## config.mk

```make
export PLATFORM = ihp-sg13g2
export DESIGN_NAME = timing_ring_gen
export DESIGN_NICKNAME = d
export VERILOG_FILES = /design/src/rtl/timing_pkg.sv /design/src/rtl/ring_divider.sv /design/src/rtl/timing_ring_gen.sv
export SDC_FILE = /design/constraint.sdc
export NUM_CORES = 1
export LEC_CHECK = 0
export ABC_AREA = 1
export BUFFER_PORTS_ARGS = -buffer_cell sg13g2_buf_1
export CAP_MARGIN = 20
export CORE_AREA = 20 20 83 86
export CTS_CLUSTER_SIZE = 5
export DETAILED_ROUTE_END_ITERATION = 6
export DIE_AREA = 0 0 103 106
export PLACE_DENSITY = 0.65
export SYNTH_ARGS = -nofsm -noshare
export SYNTH_HDL_FRONTEND = slang
export SYNTH_HIERARCHICAL = 1
export SYNTH_SLANG_ARGS = --single-unit
```

## constraint.sdc

```tcl
create_clock -name clk -period 2.1 [get_ports clk]
set_input_delay 0 -clock clk [delete_from_list [all_inputs] [get_ports clk]]
set_output_delay 0 -clock clk [all_outputs]
set_load 0.05 [all_outputs]
```

## src/rtl/timing_pkg.sv

```systemverilog
// timing_pkg: shared state type, width helper and stage decoder for the timing ring
package timing_pkg;
  typedef enum logic {IDLE, RUN} state_t;
  function automatic int clog2_min1(input int n);
    return n > 1 ? $clog2(n) : 1;
  endfunction
  function automatic logic [15:0] onehot(input int idx);
    return 16'b1 << idx;
  endfunction
endpackage

```

## src/rtl/ring_divider.sv

```systemverilog
// ring_divider: counts DIV enabled clocks and flags the clock on which the ring steps
module ring_divider
  import timing_pkg::*;
#(
  parameter int DIV = 2
) (
  input  logic clk,
  input  logic rst,
  input  logic en,
  input  logic clr,
  output logic tick
);
  localparam int DIV_W = clog2_min1(DIV);
  logic [DIV_W-1:0] r_cnt;
  logic w_wrap;
  assign w_wrap = r_cnt == DIV_W'(DIV - 1);
  assign tick = en && w_wrap;
  always_ff @(posedge clk)
    if (rst || clr) r_cnt <= '0;
    else if (en) r_cnt <= w_wrap ? '0 : r_cnt + DIV_W'(1);
endmodule

```

## src/rtl/timing_ring_gen.sv

```systemverilog
// timing_ring_gen: one-hot timing ring stepped by a clock divider with start/stop/single/hold control
module timing_ring_gen
  import timing_pkg::*;
#(
  parameter int STAGES = 5,
  parameter int DIV = 2,
  parameter int CNT_W = 8
) (
  input  logic              clk,
  input  logic              rst,
  input  logic              start,
  input  logic              stop_req,
  input  logic              single_mode,
  input  logic              hold,
  output logic [STAGES-1:0] gate,
  output logic              tick,
  output logic              cycle_start,
  output logic              cycle_end,
  output logic              running,
  output logic [CNT_W-1:0]  cycle_count
);
  localparam int PW = clog2_min1(STAGES);
  state_t r_state, w_next;
  logic [PW-1:0] r_pos;
  logic [CNT_W-1:0] r_cnt;
  logic r_stop, r_tick, r_cs, r_ce;
  logic w_start, w_adv, w_last, w_done, w_en;
  assign w_start = r_state == IDLE && start && !hold;
  assign w_en = r_state == RUN && !hold;
  assign w_last = w_adv && r_pos == PW'(STAGES - 1);
  assign w_done = w_last && (r_stop || single_mode);
  ring_divider #(.DIV(DIV)) u_div (
    .clk(clk),
    .rst(rst),
    .en(w_en),
    .clr(w_start),
    .tick(w_adv)
  );
  always_ff @(posedge clk)
    r_state <= rst ? IDLE : w_next;
  always_comb
    w_next = r_state == IDLE ? (w_start ? RUN : IDLE) : (w_done ? IDLE : RUN);
  always_comb begin
    running = r_state == RUN;
    gate = r_state == RUN ? STAGES'(onehot(int'(r_pos))) : '0;
  end
  always_ff @(posedge clk)
    if (rst) begin
      r_pos <= '0;
      r_cnt <= '0;
      r_stop <= 1'b0;
      r_tick <= 1'b0;
      r_cs <= 1'b0;
      r_ce <= 1'b0;
    end else begin
      r_tick <= w_adv;
      r_cs <= w_start || (w_last && !w_done);
      r_ce <= w_last;
      r_pos <= (w_start || w_last) ? '0 : w_adv ? r_pos + PW'(1) : r_pos;
      r_cnt <= r_cnt + CNT_W'(w_last);
      r_stop <= !w_done && (r_stop || (stop_req && (r_state == RUN || w_start)));
    end
  assign tick = r_tick;
  assign cycle_start = r_cs;
  assign cycle_end = r_ce;
  assign cycle_count = r_cnt;
endmodule

```

==> summary.md <==
The flow ran to the end, and the final reports show no timing, DRC or antenna violations. The die covers 10900 µm². For the initial antenna violation count, the log shows 0. Walking the worst path, the cells encountered are inv_1, nor2_1, nand2_2, inv_1, nand3_1, nor3_2, nand3_1, nor3_2, nand2_2, nand2b_2, nor2b_2. Core area: 3770 µm². The number of cells on the worst reg-to-reg path was 11; the vias after detailed routing was 681. Buffers placed on the I/O ports in this run total 22. The iteration count of the initial detailed-routing pass came out at 4.

23 I/O pins were placed. The netlist uses 20 different library cells. Entering global routing, the biggest net connects 9 pins. After clock tree synthesis, the repair step resized 0 gates. The register clock-pin slew on the reported worst setup and hold paths is 60 ps, and the number of remaining DRC errors is 0.

The number of placed instances, taps included is 135, and the number of buffers added for setup after CTS is 0. The number of global-route vias before repair was 671; the number of max-fanout violations in the final report was 0. After filler insertion, the fill cell instance count of the layout stands at 253. The slowest stage of the critical path belongs to the cell dfrbpq_1. For the final routed database, the setup TNS stands at 0 ps.

Clock tree synthesis selected as its root buffer the cell buf_2. Summed over all cells, the static leakage comes to 121 nW. The slew at the pin with the worst max-slew slack is 229 ps, and the flip-flop and latch count after synthesis is 17.

After detailed routing, the number of vias per cell comes to 4.73. Summing all multi-input logic gate instances after layout gives 543 µm². The number of hold-repair buffers added at the cts stage was 1; the routed wire length per instance was 17.6 µm. At the end of routability-driven placement, the weighted congestion stood at 0.492.

The worst setup path is captured at a flop. The routed wire length on Metal4 came out at 25 µm. For the required time of the worst setup path, the log shows 2180 ps.

Max-cap violations in this run came to 0. Wires add up to 2.54 mm. Setup repair after global routing left no endpoint under its margin. The total routing usage reported by global routing was 0.0355; the buffer levels on the longest clock path was 2. The initial cell density of the core came out at 0.399. The total count of max-transition violations in the final report is 0, and the top-area cell type share of the netlist area is 0.554. In this run the critical register-to-register path is captured at cycle_count[7]. The Metal2 layer wirelength in the final routing was 1.46 mm; the detailed-placement wirelength estimate was 2.11 mm. Maximum fanout encountered on the critical timing path: 6.

The synthesis-to-finish area growth was 23.0%. In this run the power density over the cells is 321 nW/µm². Minimum setup slack among reg-to-reg paths: 470 ps. The end of the worst hold path is r_stop. For the summed instance area of the synthesized netlist, the log shows 1500 µm². The count of nets left with antenna violations after detail routing is 0, and the Metal3 wirelength from detailed routing is 1.05 mm. Synthesis produced a netlist whose cell count is 98. The min-delay analysis places its worst path in the category in -> reg. The finished layout holds 144 standard cells, fillers aside. Across the VDD grid, the largest voltage drop is 2.67 mV.

Yosys printed 4 warnings. The path length in cells of the critical path is 11, and the row count is 16. Setup violations remaining at the end of the flow were counted as 0. The post-route core utilization came out at 0.490. In this run the most critical hold path is launched from stop_req. The H-tree was split into 2 levels.

After the last flow step, the layout net total stands at 149. In this run the cell area measured after placement is 1770 µm². In this run the critical register-to-register path is launched from running.

The detailed router finished its first iteration with 24 violations. For the arrival time of the worst setup path, the log shows 1710 ps. The proportion of synthesized chip area in sequential cells was 0.554. In this design, the stage delay of the slowest critical-path cell is 230 ps.

The tools report the startpoint kind of the worst setup timing path as a flop. The first global-routing pass estimated 4.08 mm of wire. Along the worst hold path, the cell count comes to 3. The cell family contributing the most delay on the critical path is simple AND/OR/NAND/NOR gates. The horizontal extent of the die came out at 103 µm. Startpoint-to-endpoint class of the critical path: reg -> reg. Share of cells above drive strength 1: 0.111. Summing all flip-flop and latch instances after layout gives 833 µm². The total number of clock tree sinks was 17; the antenna cell count was 0.

The clock arrives with 10.0 ps of skew. Number of tapcells: 0. Clock latency on the worst-skew pair, taken at its later pin, is 190 ps. Derived from the worst setup path, the maximum achievable clock frequency is 0.613 GHz. By area the synthesized netlist is led by dfrbpq_1, nor3_1, nor2_1.

TritonCTS built the clock tree. Summing internal, switching and leakage power gives 0.000594 W. For the hold violation count in the final report, the log shows 0. Subtracting the final worst setup slack from the clock period gives 1630 ps. The share of the cycle needed by the critical path after routing is 0.777, and the post-route standard cell area excluding fillers is 1850 µm². The aggregate global routing overflow came out at 0. The remaining max-slew budget at the tightest pin was 0.909; the clock buffer count from CTS was 5. The post-synthesis area per instance is 15.3 µm². The number of buffers and inverters on the critical path is 2. The die is 106 µm tall. dfrbpq_1 takes more of the synthesized area than any other cell.
synth_stat cells, drive strengths merged:
| master | n |
|---|---|
| tiehi | 2 |
| nor2 | 16 |
| nand3 | 5 |
| xnor2 | 1 |
| nand2 | 8 |
| a21oi | 4 |
| nor3 | 15 |
| nor2b | 5 |
| nand2b | 2 |
| dfrbpq | 17 |
| buf | 1 |
| and3 | 1 |
| o21ai | 2 |
| inv | 19 |
flip-flops by register name (all words and copies together) (netlist names):
name         cells
tick             1
running          1
cycle_count      8
r_pos            3
cycle_start      1
u_div/r_cnt      1
cycle_end        1
r_stop           1
cell type report:
class	instances	area share
clock buffer	5	0.0245
tie	17	0.0667
sequential	17	0.450
inverter	19	0.0578
multi-input combinational	59	0.293
clock inverter	3	0.00882
timing repair buffer	24	0.0990
report_power, final:
| group | total, W | internal [W] | switching, W |
|---|---|---|---|
| registers | 0.000443 | 0.000441 | 0.00000202 |
| clock network | 0.000123 | 0.0000515 | 0.0000710 |
| logic | 0.0000285 | 0.00000820 | 0.0000203 |
| total | 0.000594 | 0.000500 | 0.0000933 |
through the flow:
| step | hold slack [ps] | setup WS, ps |
|---|---|---|
| floorplan | 106 | 508 |
| global route | 22.8 | 264 |
| finish | 11.1 | 468 |
| global placement | 197 | 601 |
| detailed placement | 204 | 475 |
| CTS | 4.65 | 466 |
worst max-delay path by stage:
stage	start	end	slack, ps
3_3_place_gp	running	cycle_count[7]	600
6_report	running	cycle_count[7]	470
3_5_place_dp	running	cycle_count[7]	470
4_1_cts	running	cycle_count[7]	470
5_1_grt	running	cycle_count[7]	260
2_1_floorplan	running	cycle_count[7]	510
kinds of logic after synthesis:
| kind of cell | synth area share |
|---|---|
| XOR/XNOR | 0.00965 |
| AND/OR/NAND/NOR | 0.315 |
| other | 0.00965 |
| flip-flops | 0.554 |
| AO/OA/AOI/OAI | 0.0362 |
| buffers and inverters | 0.0760 |
cell usage in the layout, fill, tap and decap left out:
cell type      netlist  routed
dlygate4sd3_1        0       1
nor2_2               2       2
buf_2                0       5
and3_1               1       1
nand3_1              5       5
nor3_1              13      13
nand2_1              5       5
inv_1               17      20
xnor2_1              1       1
inv_2                2       2
dfrbpq_1            17      17
nor2b_1              4       4
nand2_2              3       3
nor2_1              14      14
o21ai_1              2       2
nor3_2               2       2
nand2b_2             1       1
tiehi                2      17
buf_1                1      23
nor2b_2              1       1
nand2b_1             1       1
a21oi_1              4       4
worst register-to-register path, stage delays in order (launching register included):
cell      delay [ps]
dfrbpq_1         230
inv_1             60
nor2_1           120
nand2_2           80
inv_1             70
nand3_1          220
nor3_2           180
nand3_1          180
nor3_2           170
nand2_2           90
nand2b_2          40
nor2b_2           90
routing by layer:
layer / vias to the layer above / GRT usage / part of all wire
Metal1: 394 / - / -
Metal2: 285 / 0.0975 / 0.58
Metal3: 2 / 0.0517 / 0.41
Metal4: 0 / 0 / 0.0099
Metal5: - / 0 / 0
Note: power is estimated with default switching activity, not from simulation.
